## src/rtl/color_size_tx.sv

```systemverilog
// color_size_tx
//   Serialises an 8-bit {COLOR,SIZE} word to a simple three-wire receiver.
//   Each frame is a one-period sync pulse on TX_RESET, eight data bits sent
//   MSB first with TX_CLK rising mid-bit, and a one-period quiet gap.
//   One serial period is 2*CLK_DIV CLK cycles.
//
// Ports
//   CLK       in   system clock, rising edge
//   RESET_N   in   asynchronous active-low reset
//   SEND      in   start request, accepted only when idle
//   COLOR     in   [3:0] color code, captured on acceptance
//   SIZE      in   [3:0] size code, captured on acceptance
//   BUSY      out  frame in progress
//   DONE      out  one-cycle pulse on return to idle
//   TX_CLK    out  serial clock to receiver RCLK
//   TX_DATA   out  serial data to receiver RDATA
//   TX_RESET  out  frame sync to receiver RESET, active high
//
// state | meaning
// ------+-----------------------------------------------------------
// IDLE  | waiting for SEND; all serial lines low
// SYNC  | one serial period with TX_RESET high
// SHIFT | eight bit periods, TX_CLK low then high within each
// GAP   | one serial period with all serial lines low, then DONE

module color_size_tx #(
    parameter int CLK_DIV = 25
) (
    input  logic       CLK,
    input  logic       RESET_N,
    input  logic       SEND,
    input  logic [3:0] COLOR,
    input  logic [3:0] SIZE,
    output logic       BUSY,
    output logic       DONE,
    output logic       TX_CLK,
    output logic       TX_DATA,
    output logic       TX_RESET
);

    typedef enum logic [1:0] {
        IDLE  = 2'd0,
        SYNC  = 2'd1,
        SHIFT = 2'd2,
        GAP   = 2'd3
    } state_t;

    // The divider counts one half-period (CLK_DIV cycles) down to zero and
    // a phase bit selects the first or second half, so the counter stays
    // 8 bits wide even for CLK_DIV = 255.
    localparam logic [7:0] DIV_LOAD = 8'(CLK_DIV - 1);

    state_t      state, state_nxt;
    logic [7:0]  div_cnt, div_cnt_nxt;
    logic        half, half_nxt;
    logic [2:0]  bit_cnt, bit_cnt_nxt;
    logic [7:0]  shreg, shreg_nxt;
    logic        busy_nxt, done_nxt, tx_clk_nxt, tx_data_nxt, tx_reset_nxt;

    logic        half_end;
    logic        period_end;
    logic [2:0]  bit_inc;

    assign half_end   = !half && (div_cnt == 8'd0);
    assign period_end =  half && (div_cnt == 8'd0);
    assign bit_inc    = bit_cnt + 3'd1;

    always_ff @(posedge CLK or negedge RESET_N) begin
        if (!RESET_N) begin
            state    <= IDLE;
            div_cnt  <= 8'd0;
            half     <= 1'b0;
            bit_cnt  <= 3'd0;
            shreg    <= 8'd0;
            BUSY     <= 1'b0;
            DONE     <= 1'b0;
            TX_CLK   <= 1'b0;
            TX_DATA  <= 1'b0;
            TX_RESET <= 1'b0;
        end else begin
            state    <= state_nxt;
            div_cnt  <= div_cnt_nxt;
            half     <= half_nxt;
            bit_cnt  <= bit_cnt_nxt;
            shreg    <= shreg_nxt;
            BUSY     <= busy_nxt;
            DONE     <= done_nxt;
            TX_CLK   <= tx_clk_nxt;
            TX_DATA  <= tx_data_nxt;
            TX_RESET <= tx_reset_nxt;
        end
    end

    // Outputs are computed one cycle ahead so that every port comes straight
    // from a flop and changes on the same edge as the state it belongs to.
    always_comb begin
        state_nxt    = state;
        div_cnt_nxt  = div_cnt;
        half_nxt     = half;
        bit_cnt_nxt  = bit_cnt;
        shreg_nxt    = shreg;
        busy_nxt     = BUSY;
        done_nxt     = 1'b0;
        tx_clk_nxt   = TX_CLK;
        tx_data_nxt  = TX_DATA;
        tx_reset_nxt = TX_RESET;

        if (state != IDLE) begin
            if (div_cnt != 8'd0) begin
                div_cnt_nxt = div_cnt - 8'd1;
            end else begin
                div_cnt_nxt = DIV_LOAD;
                half_nxt    = ~half;
            end
        end

        unique case (state)
            IDLE: begin
                busy_nxt     = 1'b0;
                tx_clk_nxt   = 1'b0;
                tx_data_nxt  = 1'b0;
                tx_reset_nxt = 1'b0;
                if (SEND) begin
                    state_nxt    = SYNC;
                    shreg_nxt    = {COLOR, SIZE};
                    busy_nxt     = 1'b1;
                    tx_reset_nxt = 1'b1;
                    div_cnt_nxt  = DIV_LOAD;
                    half_nxt     = 1'b0;
                    bit_cnt_nxt  = 3'd0;
                end
            end

            SYNC: begin
                if (period_end) begin
                    state_nxt    = SHIFT;
                    tx_reset_nxt = 1'b0;
                    tx_data_nxt  = shreg[7];
                    div_cnt_nxt  = DIV_LOAD;
                    half_nxt     = 1'b0;
                    bit_cnt_nxt  = 3'd0;
                end
            end

            SHIFT: begin
                if (half_end) begin
                    tx_clk_nxt = 1'b1;
                end
                if (period_end) begin
                    tx_clk_nxt  = 1'b0;
                    div_cnt_nxt = DIV_LOAD;
                    half_nxt    = 1'b0;
                    if (bit_cnt == 3'd7) begin
                        state_nxt   = GAP;
                        tx_data_nxt = 1'b0;
                        bit_cnt_nxt = 3'd0;
                    end else begin
                        bit_cnt_nxt = bit_inc;
                        // bit k of the frame is shreg[7-k]; 7-k == ~k in 3 bits
                        tx_data_nxt = shreg[~bit_inc];
                    end
                end
            end

            GAP: begin
                if (period_end) begin
                    state_nxt   = IDLE;
                    busy_nxt    = 1'b0;
                    done_nxt    = 1'b1;
                    div_cnt_nxt = 8'd0;
                    half_nxt    = 1'b0;
                end
            end

            default: begin
                state_nxt = IDLE;
            end
        endcase
    end

endmodule

```

## config.mk

```make
export PLATFORM = asap7
export DESIGN_NAME = color_size_tx
export DESIGN_NICKNAME = d
export VERILOG_FILES = /design/src/rtl/color_size_tx.sv
export SDC_FILE = /design/constraint.sdc
export NUM_CORES = 1
export LEC_CHECK = 0
export BUFFER_PORTS_ARGS = -buffer_cell BUFx2_ASAP7_75t_R
export CAP_MARGIN = 20
export CELL_PAD_IN_SITES_DETAIL_PLACEMENT = 1
export CELL_PAD_IN_SITES_GLOBAL_PLACEMENT = 2
export CORE_AREA = 1.5 1.5 10.1 8.2
export CORNER = BC
export DETAILED_ROUTE_END_ITERATION = 8
export DIE_AREA = 0 0 11.6 9.7
export GPL_TIMING_DRIVEN = 1
export PLACE_DENSITY_LB_ADDON = 0.1
export SETUP_SLACK_MARGIN = 20.0
export SLEW_MARGIN = 20
export SYNTH_ARGS = -nofsm -noshare
export SYNTH_HDL_FRONTEND = slang
export SYNTH_SLANG_ARGS = --single-unit
```

## constraint.sdc

```tcl
# times in ps, capacitances in fF
create_clock -name CLK -period 216 [get_ports CLK]
set_clock_uncertainty 5 [all_clocks]
set_input_delay 10.8 -clock CLK [delete_from_list [all_inputs] [get_ports CLK]]
set_output_delay 10.8 -clock CLK [all_outputs]
set_load 5 [all_outputs]
```

After elaboration in Yosys (flattened, before gate mapping)

Cells that the tools add are included.

Register bits after elaboration: 27
Word-level logic and storage cells: 82
Output and inout port bits: 5
Bits of input ports: 11

$lt $le $gt $ge: 1
Reductions and logical operators: 20
Multiplexer cells: 37
Bitwise logic cells: 2
Eq/ne operators: 10
Add/sub/neg operators: 2

Operators with widths:

| kind                                                        | count |
|---|---|
| 2-to-1 mux 8 bit                                            | 5 |
| one-hot mux 8 bit (3 select lines)                          | 1 |
| 2-to-1 mux 1 bit                                            | 14 |
| 2-to-1 mux 3 bit                                            | 4 |
| 2-to-1 mux 2 bit                                            | 5 |
| inequality test 2 bit (second input constant)               | 5 |
| one-hot mux 3 bit (3 select lines)                          | 1 |
| zero test 8 bit                                             | 1 |
| one-hot mux 1 bit (2 select lines)                          | 4 |
| one-hot mux 2 bit (4 select lines)                          | 1 |
| AND reduction 2 bit                                         | 4 |
| nonzero test 2 bit                                          | 4 |
| nonzero test 8 bit                                          | 1 |
| subtractor 8 x 1 -> 8 bit (second input constant)           | 1 |
| AND reduction 5 bit                                         | 1 |
| == test 2 bit (second input constant)                       | 2 |
| less-than comparator 3 x 4 -> 1 bit (second input constant) | 1 |
| AND reduction 4 bit                                         | 1 |
| adder 3 x 1 -> 3 bit (second input constant)                | 1 |
| binary-select mux 1 bit (select 3 bit)                      | 1 |
| == test 3 bit (second input constant)                       | 1 |
| inequality test 3 bit (second input constant)               | 1 |
| NOT 3 bit                                                   | 1 |
| one-hot mux 1 bit (3 select lines)                          | 1 |
| 9 further kinds                                             | 10 |

Depth between registers and ports, before layout

Gate-level depths: netlist (run 1).

Depth after elaboration: 7
Depth in mapped cells: 6
Mapped depth without buffers: 5

Least setup slack after synthesis (run 1)

No wires, ideal clock.

Kind: reg2reg
Start point: reg div_cnt[0]
End point: reg div_cnt[4]
Slack: 44.1 ps
Stages on the path, launching flop included: 6
Setup time: 14.6 ps
Path buffers: 0
Arrival time: 152.2 ps
Data required time: 196.4 ps
Cells stage by stage: DFFASRHQNx1 > AND3x1 > AND3x1 > XNOR2x2 > OA21x2 > OA21x2

Longest elaborated chain between the ends: 5

Ends and longest elaborated chain:

| what                                                                   | line     | RTL |
|---|---|---|
| from (decl)                                                            | 54       | `logic [7:0] div_cnt, div_cnt_nxt;` |
| from (signal assigned)                                                 | 82       | `div_cnt <= div_cnt_nxt;` |
| subtractor 8 x 1 -> 8 bit / nonzero test 8 bit (equally long branches) | 110, 109 |  |
| 2-to-1 mux 8 bit                                                       | 109      | `if (div_cnt != 8'd0) begin` |
| 2-to-1 mux 8 bit                                                       | 108      | `if (state != IDLE) begin` |
| 2-to-1 mux 8 bit, on equally long branches                             | --       |  |
| one-hot mux 8 bit (3 select lines) (*)                                 | 117      | `unique case (state)` |
| named net div_cnt_nxt[4]                                               | 54       |  |

Mark *: on every way through the listed nets, which the timed path passes. The rest lies on a longest branch.
A chain may end at the register's enable or synchronous reset.

Final worst setup path (run 1)

Start point: reg div_cnt[0]
End point: reg bit_cnt[2]

Longest elaborated chain between the ends: 4

Ends and longest elaborated chain:

| what                              | line | RTL |
|---|---|---|
| zero test 8 bit (*)               | 65   | `assign period_end = half && (div_cnt == 8'd0);` |
| logical AND 1 bit (*)             | 65   |  |
| inequality test 2 bit (no line)   | --   |  |
| AND reduction 4 bit (no line) (*) | --   |  |
| to (signal assigned)              | 84   | `bit_cnt <= bit_cnt_nxt;` |
| to (decl)                         | 56   | `logic [2:0] bit_cnt, bit_cnt_nxt;` |

Every way passes the cells marked *; elsewhere a longest branch is shown, timed or not.

==> reports/results.txt, run 1 <==
largest family of logic cells by synthesized area: simple AND/OR/NAND/NOR gates
Mapped Area: 21.32 um^2
core box area: 55.64 um^2
Reg clk slew, reported paths: 32 ps
critical path arrival: 203 ps
P_int: 0.0005272 W
CTS max path bufs: 2
gpl congestion: 0.5313
Post-Syn Instances: 142
CP Launch Type: register
M2 wire length: 185 um
H-tree depth: 1
reg2reg setup slack: 32 ps
Combinational Power Share: 53.2%
CP required: 236 ps
Leakage: 13.41 nW
Hold Slack: 2.066 ps
Initial Util: 38.31%
setup TNS: 0 ps
status: finished, final reports clean
worst min-delay path class: input pin to register
Fillers: 395
worst skew pair latency: 38 ps
fraction of layout instances using a drive strength above 1: 39.15%
total gr overflow: 0
Final Hold Fails: 0
R2R cell count: 5
Min-Delay Path Depth: 4
post-synthesis sequential area ratio: 48.02%
post-synthesis simple-gate area fraction: 22.23%
ANT nets after route: 0
Vias: 1516
final worst slack: 32.44 ps
XOR/XNOR Fraction of Synth Area: 3.762%
synth unique cells: 33
CP max FO: 5
compound-cell area share of the yosys netlist: 18.95%
Ys Warns: 1
cts bufs inserted: 3
HP Start: SIZE[0]
Slew Limit Fails: 0
Die Area: 112.5 um^2
placed cell areas: 24.71 um^2
Multi-input gate area: 9.710 um^2
Layout area overhead: 26.20%
clk root buf: BUFx2
Crit. End Element: register
M4 Wirelength: 29 um
Post-Route WL: 415 um
M3 routed WL: 195 um
Detailed Route Iter0 Violations: 27
postcts setup bufs: 0
VDD IR max: 4664 uV
post-route non-filler standard cell count: 260
number of global-route vias before repair: 1409
post-layout instance area: 26.90 um^2
vias per cell: 5.831
Resized Gates After CTS: 0
max-cap check violation count: 0
die width: 11.60 um
Min Clock Period, post-route: 183.6 ps
I/O Pins: 16
Total GRT Usage: 4.584%
TritonCTS clock tree: built
Seq pwr share: 37.4%
Setup WS pre-CTS: 38.32 ps
reg2reg start: div_cnt[0]
Worst Setup SP: div_cnt[0]
Setup CP Type: register to register
DIE HEIGHT: 9.700 um
Max-slew headroom: 72.27%
clock share of power: 9.5%
final setup violating endpoints: 0
register area: 10.24 um^2
Antenna Diode Count: 0
post-detail-place hpwl: 305.6 um
FMAX: 5448 MHz
WHS Endpoint: shreg[0]
Layout Nets: 224
measured slew at the worst slew-check pin: 88.75 ps
CTS sink cnt: 27
IO Port Bufs: 15
Cell Rows: 24
Psw: 0.0003193 W
Avg Cell Area, Syn: 0.1501 um^2
r2r endpoint: bit_cnt[2]
drt drc: 0
first-pass GRT wire length: 677 um
Yosys reg bits: 27
Adder-Cell Fraction of Synth Area: 0.6156%
RSZ-0062 raised after global routing: false
post-DR wirelength/cell: 1.596 um
1st-pass router iterations: 4
switching portion of total power: 37.72%
Hold Buf Count CTS: 25
Tcrit/Tclk final: 84.98%
pwr dens: 31470 nW/um^2
largest net degree at the start of global routing: 28
Placed Cells: 230
## how the worst max path moves through the flow
stage	endpoint	cells after the start
after floorplan	div_cnt[4]	5
after global placement	div_cnt[4]	5
after detailed placement	div_cnt[4]	5
after CTS	bit_cnt[2]	5
after global routing	bit_cnt[2]	5
final	bit_cnt[2]	5
## per-stage QoR
stage,total power (W),util (%)
2_1_floorplan,0.0006999,-
3_3_place_gp,0.0007426,44.42
3_5_place_dp,0.0007477,44.42
4_1_cts,0.0008507,48.22
5_1_grt,0.0008774,48.35
6_report,0.0008465,48.35
## synthesized netlist by cell type, drive strengths merged
| library cell | n | area [um^2] |
|---|---|---|
| AND2 | 8 | 0.6998 |
| AND3 | 10 | 1.006 |
| AND4 | 3 | 0.3208 |
| AND5 | 1 | 0.2916 |
| AO21 | 21 | 1.852 |
| AO22 | 1 | 0.1312 |
| AOI21 | 3 | 0.3499 |
| AOI211 | 1 | 0.1750 |
| BUF | 6 | 0.6707 |
| DFFASRHQN | 27 | 10.24 |
| INV | 15 | 0.6561 |
| MAJ | 1 | 0.1312 |
| NAND2 | 8 | 0.7582 |
| NAND3 | 1 | 0.1604 |
| NOR2 | 9 | 0.7873 |
| OA21 | 3 | 0.3062 |
| OA211 | 4 | 0.4666 |
| OA22 | 1 | 0.1458 |
| OAI21 | 4 | 0.4666 |
| OAI22 | 1 | 0.1458 |
| OR2 | 4 | 0.3499 |
| OR3 | 4 | 0.3645 |
| TIEHI | 1 | 0.04374 |
| XNOR2 | 2 | 0.3208 |
| XOR2 | 3 | 0.4811 |
## power by group through the flow
stage,combinational [W],clock (W),sequential (W)
global placement,0.000422,0,0.000321
CTS,0.000450,0.0000835,0.000317
global route,0.000470,0.0000856,0.000321
detailed placement,0.000426,0,0.000322
floorplan,0.000386,0,0.000314
finish,0.000450,0.0000802,0.000316
## metal layers
metal	vias up	share of wire [%]	track usage [%]
M7	-	0	0
M6	0	0	0
M5	0	1.2	0.6822
M4	9	7.0	2.043
M3	59	47	8.689
M2	860	45	10.92
M1	588	-	-
## area by class of cell
cell class / instances / share of cell area (%)
flip-flops and latches: 27 / 38.05
tie cells: 27 / 4.390
inverters: 15 / 2.439
multi-input cells: 93 / 36.10
clock buffers: 4 / 1.084
repair buffers: 46 / 12.74
well taps: 48 / 5.203
## cell families (layout without fill, tap and decap cells)
logic type,after synthesis,after routing
xor gates and xnor gates,5,5
and+or+nand+nor,48,48
adders and majority gates,1,1
buffers and inverters,21,65
AOI/OAI and AO/OA,39,39
other,1,27
DFF,27,27
## sequential cells by signal, indices dropped and copies added (netlist names), 2 cells and up
signal,cells
div_cnt,8
shreg,8
state,2
bit_cnt,3
## worst max-delay path: stages (launching register included)
cell         delay [ps]
DFFASRHQNx1          59
AND5x2               35
NAND3x1              14
OR3x1                29
AO21x1               21
OAI21x1               6
## cell usage in the layout (no fill, tap or decap), drive strengths merged, types with 8 or more instances in the layout
master	instances
TIEHI	27
AO21	21
NOR2	9
DFFASRHQN	27
INV	15
BUF	50
AND2	8
NAND2	8
AND3	10
Note: power is estimated with default switching activity, not from simulation.
==> run 2, diff against run 1 <==
- clock period: 216 -> 180 ps (I/O delays scaled with it)
==> reports/results.txt, run 2 (synthesis results as in run 1) <==
RSZ-0062 raised after global routing: true
Max-slew headroom: 72.96% (+0.70 points)
Detailed Route Iter0 Violations: 32 (+19%)
Layout Nets: 245 (+9.4%)
Setup CP Type: register to register
worst min-delay path class: input pin to asynchronous set/reset pin
vias per cell: 5.744 (-1.5%)
Final Hold Fails: 0 (unchanged)
PnR Total Power: 0.001120 W (+32%)
FMAX: 5703 MHz (+4.7%)
Leakage: 16.56 nW (+23%)
first-pass GRT wire length: 745 um (+10%)
number of global-route vias before repair: 1517 (+7.7%)
Fillers: 400 (+1.3%)
clk root buf: BUFx2
H-tree depth: 1 (unchanged)
placed cell areas: 25.33 um^2 (+2.5%)
cts bufs inserted: 3 (unchanged)
ANT nets after route: 0 (unchanged)
measured slew at the worst slew-check pin: 86.51 ps (-2.236 ps)
final setup violating endpoints: 0 (unchanged)
pwr dens: 38000 nW/um^2 (+21%)
Slew Limit Fails: 0 (unchanged)
VDD IR max: 7213 uV (+55%)
DIE HEIGHT: 9.700 um (unchanged)
Post-Route WL: 459 um (+11%)
TritonCTS clock tree: built
Placed Cells: 235 (+2.2%)
I/O Pins: 16 (unchanged)
CP max FO: 5 (unchanged)
fraction of layout instances using a drive strength above 1: 46.35% (+7.2 points)
post-detail-place hpwl: 304.6 um (-0.33%)
Initial Util: 38.31% (unchanged)
post-route non-filler standard cell count: 281 (+8.1%)
CTS max path bufs: 2 (unchanged)
IO Port Bufs: 15 (unchanged)
1st-pass router iterations: 4 (unchanged)
drt drc: 0 (unchanged)
commonest cells after routing, fill and taps aside: BUFx2, DFFASRHQNx1, TIEHIx1
CP Launch Type: register
Antenna Diode Count: 0 (unchanged)
post-DR wirelength/cell: 1.633 um (+2.3%)
Vias: 1614 (+6.5%)
Cell Rows: 24 (unchanged)
Tcrit/Tclk final: 97.41% (+12 points)
post-layout instance area: 29.47 um^2 (+9.5%)
total gr overflow: 0 (unchanged)
Layout area overhead: 38.24%
Min Clock Period, post-route: 175.3 ps (-8.226 ps)
CP required: 201 ps (-35 ps)
Hold Slack: 6.309 ps (+4.244 ps)
Die Area: 112.5 um^2 (unchanged)
worst skew pair latency: 39 ps (about the same)
core box area: 55.64 um^2 (unchanged)
Crit. End Element: register
critical path arrival: 196 ps (-7 ps)
CTS sink cnt: 27 (unchanged)
Reg clk slew, reported paths: 36 ps (+5 ps)
Largest regs: div_cnt x8, shreg x8, bit_cnt x3
Total GRT Usage: 5.041% (+0.46 points)
reg2reg setup slack: 5 ps (-28 ps)
most common cell after layout, fill and taps aside: BUFx2
die width: 11.60 um (unchanged)
M3 routed WL: 216 um (+11%)
status: finished, final reports clean
M2 wire length: 198 um (+7.0%)
largest net degree at the start of global routing: 28 (unchanged)
M4 Wirelength: 34 um (+17%)
max-cap check violation count: 0 (unchanged)
gpl congestion: 0.5365 (+0.98%)
[run 2: critical path: stages, from the launching register on]
cell and delay, ps:
DFFASRHQNx1 55, AND5x2 30, AND3x4 26, AO21x2 22, OR2x2 18, OAI21x1 5
[run 2: worst paths after layout]
| check | start | end | cells past startpoint |
|---|---|---|---|
| min in group CLK | COLOR[2] | shreg[6] | 5 |
| max in group asynchronous | RESET_N | TX_CLK | 4 |
| worst min-delay path | RESET_N | div_cnt[6] | 4 |
| worst max register to register | div_cnt[2] | bit_cnt[0] | 5 |
| worst min register to register | bit_cnt[2] | bit_cnt[2] | 1 |
| worst max-delay path | div_cnt[2] | bit_cnt[0] | 5 |
[run 2: stage by stage]
step                setup WS, ps  utilization (%)  setup TNS, ps
floorplan                  10.04                -              0
global placement           7.394            45.52              0
detailed placement         4.291            45.52              0
CTS                        3.637            52.38              0
global route             -0.5156            52.96        -0.5156
finish                     4.663            52.96              0
[run 2: final cells by class]
| cell class | count | area [um^2] | area share [%] |
|---|---|---|---|
| inverters | 15 | 0.6561 | 2.227 |
| multi-input cells | 93 | 10.19 | 34.59 |
| clock inverters | 1 | 0.08748 | 0.2969 |
| well taps | 48 | 1.400 | 4.750 |
| clock buffers | 3 | 0.2187 | 0.7422 |
| tie cells | 27 | 1.181 | 4.008 |
| flip-flops and latches | 27 | 10.24 | 34.74 |
| repair buffers | 67 | 5.497 | 18.65 |
[run 2: repair_timing]
| action | CTS | global route |
|---|---|---|
| cloned | 0 | 1 |
| endpoints found under the hold margin | 37 | 0 |
| hold buffers | 29 | 0 |
| endpoints found under the setup margin | 23 | 17 |
| pin swaps | 14 | 8 |
| gates resized for setup | 5 | 2 |
| setup buffers | 11 | 1 |
[run 2: report_power, final]
group          switching [W]  internal [W]
clock network      0.0000748     0.0000272
registers          0.0000630      0.000313
logic               0.000285      0.000357
[run 2: layer usage]
metal | GRT usage, % | share of wire, %
M4 | 1.867 | 7.4
M2 | 12.28 | 43
M6 | 0 | 0
M5 | 1.077 | 2.2
M3 | 9.386 | 47
M7 | 0 | 0
==> run 3, diff against run 2 <==
- CORE_AREA: 1.5 1.5 10.1 8.2 -> 1.5 1.5 10.5 8.5
- DIE_AREA: 0 0 11.6 9.7 -> 0 0 12 10
- clock period: 180 -> 150 ps (I/O delays scaled with it)
==> reports/results.txt, run 3 (synthesis results as in run 1) <==
Largest regs: div_cnt x8, shreg x8, bit_cnt x3
CP Launch Type: register
Die Area: 120.0 um^2 (+6.6%)
FMAX: 5688 MHz (-0.26%)
Worst Setup SP: div_cnt[2]
Tcrit/Tclk final: 117.2% (+20 points)
Final Hold Fails: 0 (unchanged)
1st-pass router iterations: 2 (-2)
clk root buf: BUFx2
Total GRT Usage: 4.814% (-0.23 points)
post-detail-place hpwl: 345.5 um (+13%)
CP required: 182 ps (-18 ps)
Combinational Power Share: 59.4% (+2.1 points)
status: finished with violations
Vias: 1647 (+2.0%)
failing checks: setup timing
first-pass GRT wire length: 754 um (+1.2%)
switching portion of total power: 36.27% (-1.5 points)
VDD IR max: 8364 uV (+16%)
max-cap check violation count: 0 (unchanged)
post-DR wirelength/cell: 1.581 um (-3.2%)
ANT nets after route: 0 (unchanged)
cts bufs inserted: 3 (unchanged)
core box area: 60.51 um^2 (+8.8%)
Layout area overhead: 45.42%
CTS sink cnt: 27 (unchanged)
DIE HEIGHT: 10 um (+3.1%)
H-tree depth: 1 (unchanged)
Initial Util: 35.23% (-3.1 points)
reg2reg start: div_cnt[2]
vias per cell: 5.527 (-3.8%)
Min Clock Period, post-route: 175.8 ps (+0.4604 ps)
commonest cells after routing, fill and taps aside: BUFx2, BUFx3, DFFASRHQNx1, TIEHIx1, AO21x1
most common cell after layout, fill and taps aside: BUFx2
Post-Route WL: 471 um (+2.6%)
fraction of layout instances using a drive strength above 1: 50.00% (+3.6 points)
CP max FO: 5 (unchanged)
Cell Rows: 25 (+4.2%)
Max-slew headroom: 72.52% (-0.44 points)
Psw: 0.0005088 W (+20%)
worst min-delay path class: input pin to asynchronous set/reset pin
Antenna Diode Count: 0 (unchanged)
P_int: 0.0008942 W (+28%)
Setup WS pre-CTS: -20.38 ps (-24.67 ps)
Leakage: 18.77 nW (+13%)
drt drc: 0 (unchanged)
Seq pwr share: 32.2% (-1.4 points)
I/O Pins: 16 (unchanged)
M4 Usage GRT: 1.596% (-0.27 points)
Layout Nets: 260 (+6.1%)
M2 Usage GRT: 11.25% (-1.0 points)
measured slew at the worst slew-check pin: 87.94 ps (+1.424 ps)
Fillers: 437 (+9.3%)
RSZ-0062 raised after global routing: true
M3 Use GR: 9.276% (-0.11 points)
Detailed Route Iter0 Violations: 22 (-31%)
register area: 10.24 um^2 (unchanged)
total gr overflow: 0 (unchanged)
CTS max path bufs: 2 (unchanged)
Setup CP Type: register to register
critical path arrival: 208 ps (+12 ps)
final worst slack: -25.80 ps (-30.46 ps)
gpl congestion: 0.5176 (-3.5%)
final setup violating endpoints: 25 (+25)
busiest grt layer: M2
Core Util, Final: 51.23% (-1.7 points)
IO Port Bufs: 15 (unchanged)
die width: 12 um (+3.4%)
Crit. End Element: register
pwr dens: 45260 nW/um^2 (+19%)
Slew Limit Fails: 0 (unchanged)
number of global-route vias before repair: 1592 (+4.9%)
Reg clk slew, reported paths: 33 ps (-3 ps)
TritonCTS clock tree: built
clock share of power: 8.4% (-0.7 points)
worst skew pair latency: 38 ps (about the same)
Multi-input gate area: 10.34 um^2 (+1.4%)
largest net degree at the start of global routing: 28 (unchanged)
## run 3: power by group through the flow
stage | sequential [W] | clock [W] | combinational, W
final | 0.000451 | 0.000118 | 0.000834
after global routing | 0.000457 | 0.000128 | 0.000863
after CTS | 0.000452 | 0.000122 | 0.000821
after detailed placement | 0.000462 | 0 | 0.000758
after global placement | 0.000460 | 0 | 0.000750
after floorplan | 0.000454 | 0 | 0.000583
## run 3: path summary, 6_finish.rpt
path	slack [ps]	cells after the start	to
max in group asynchronous	112	4	TX_DATA
min in group CLK	6	5	div_cnt[0]
max reg2reg	-26	5	TX_DATA
min reg2reg	44	2	TX_RESET
min	6	4	div_cnt[0]
max	-26	5	TX_DATA
## run 3: layout make-up
type	count	area share (%)
multi-input combinational	93	33.35
timing repair buffer	82	22.01
clock buffer	4	0.9407
inverter	15	2.164
tap	50	4.704
tie	27	3.810
sequential	27	33.02
## run 3: metrics by stage
step                hold slack [ps]  total power [W]  instance area, um^2  setup TNS (ps)  instances
floorplan                    -14.40         0.001037                22.88          -170.2        168
global placement              17.26         0.001210                27.64          -216.9        261
detailed placement            17.47         0.001220                27.64          -246.2        261
CTS                           4.991         0.001395                30.73          -349.7        297
global route                  4.995         0.001448                31.00          -460.0        298
finish                        5.881         0.001403                31.00          -355.4        298
## run 3: routing by layer
layer / routed length, um / vias up
M7: 0 / -
M6: 0 / 0
M5: 11 / 0
M4: 24 / 12
M3: 224 / 45
M2: 211 / 931
M1: - / 659
## run 3: timing repair
item	4_1_cts	5_1_grt
gates resized for setup	7	6
setup buffers	3	1
hold endpoints to repair	38	0
setup endpoints to repair	27	31
pin swaps	12	7
hold buffers	29	0
## run 3: critical path, cell delays in order, from the launching register on
cell and delay, ps:
DFFASRHQNx1 54, AND5x2 37, AND3x4 26, NAND2x2 7
OA211x2 27, OA22x2 18
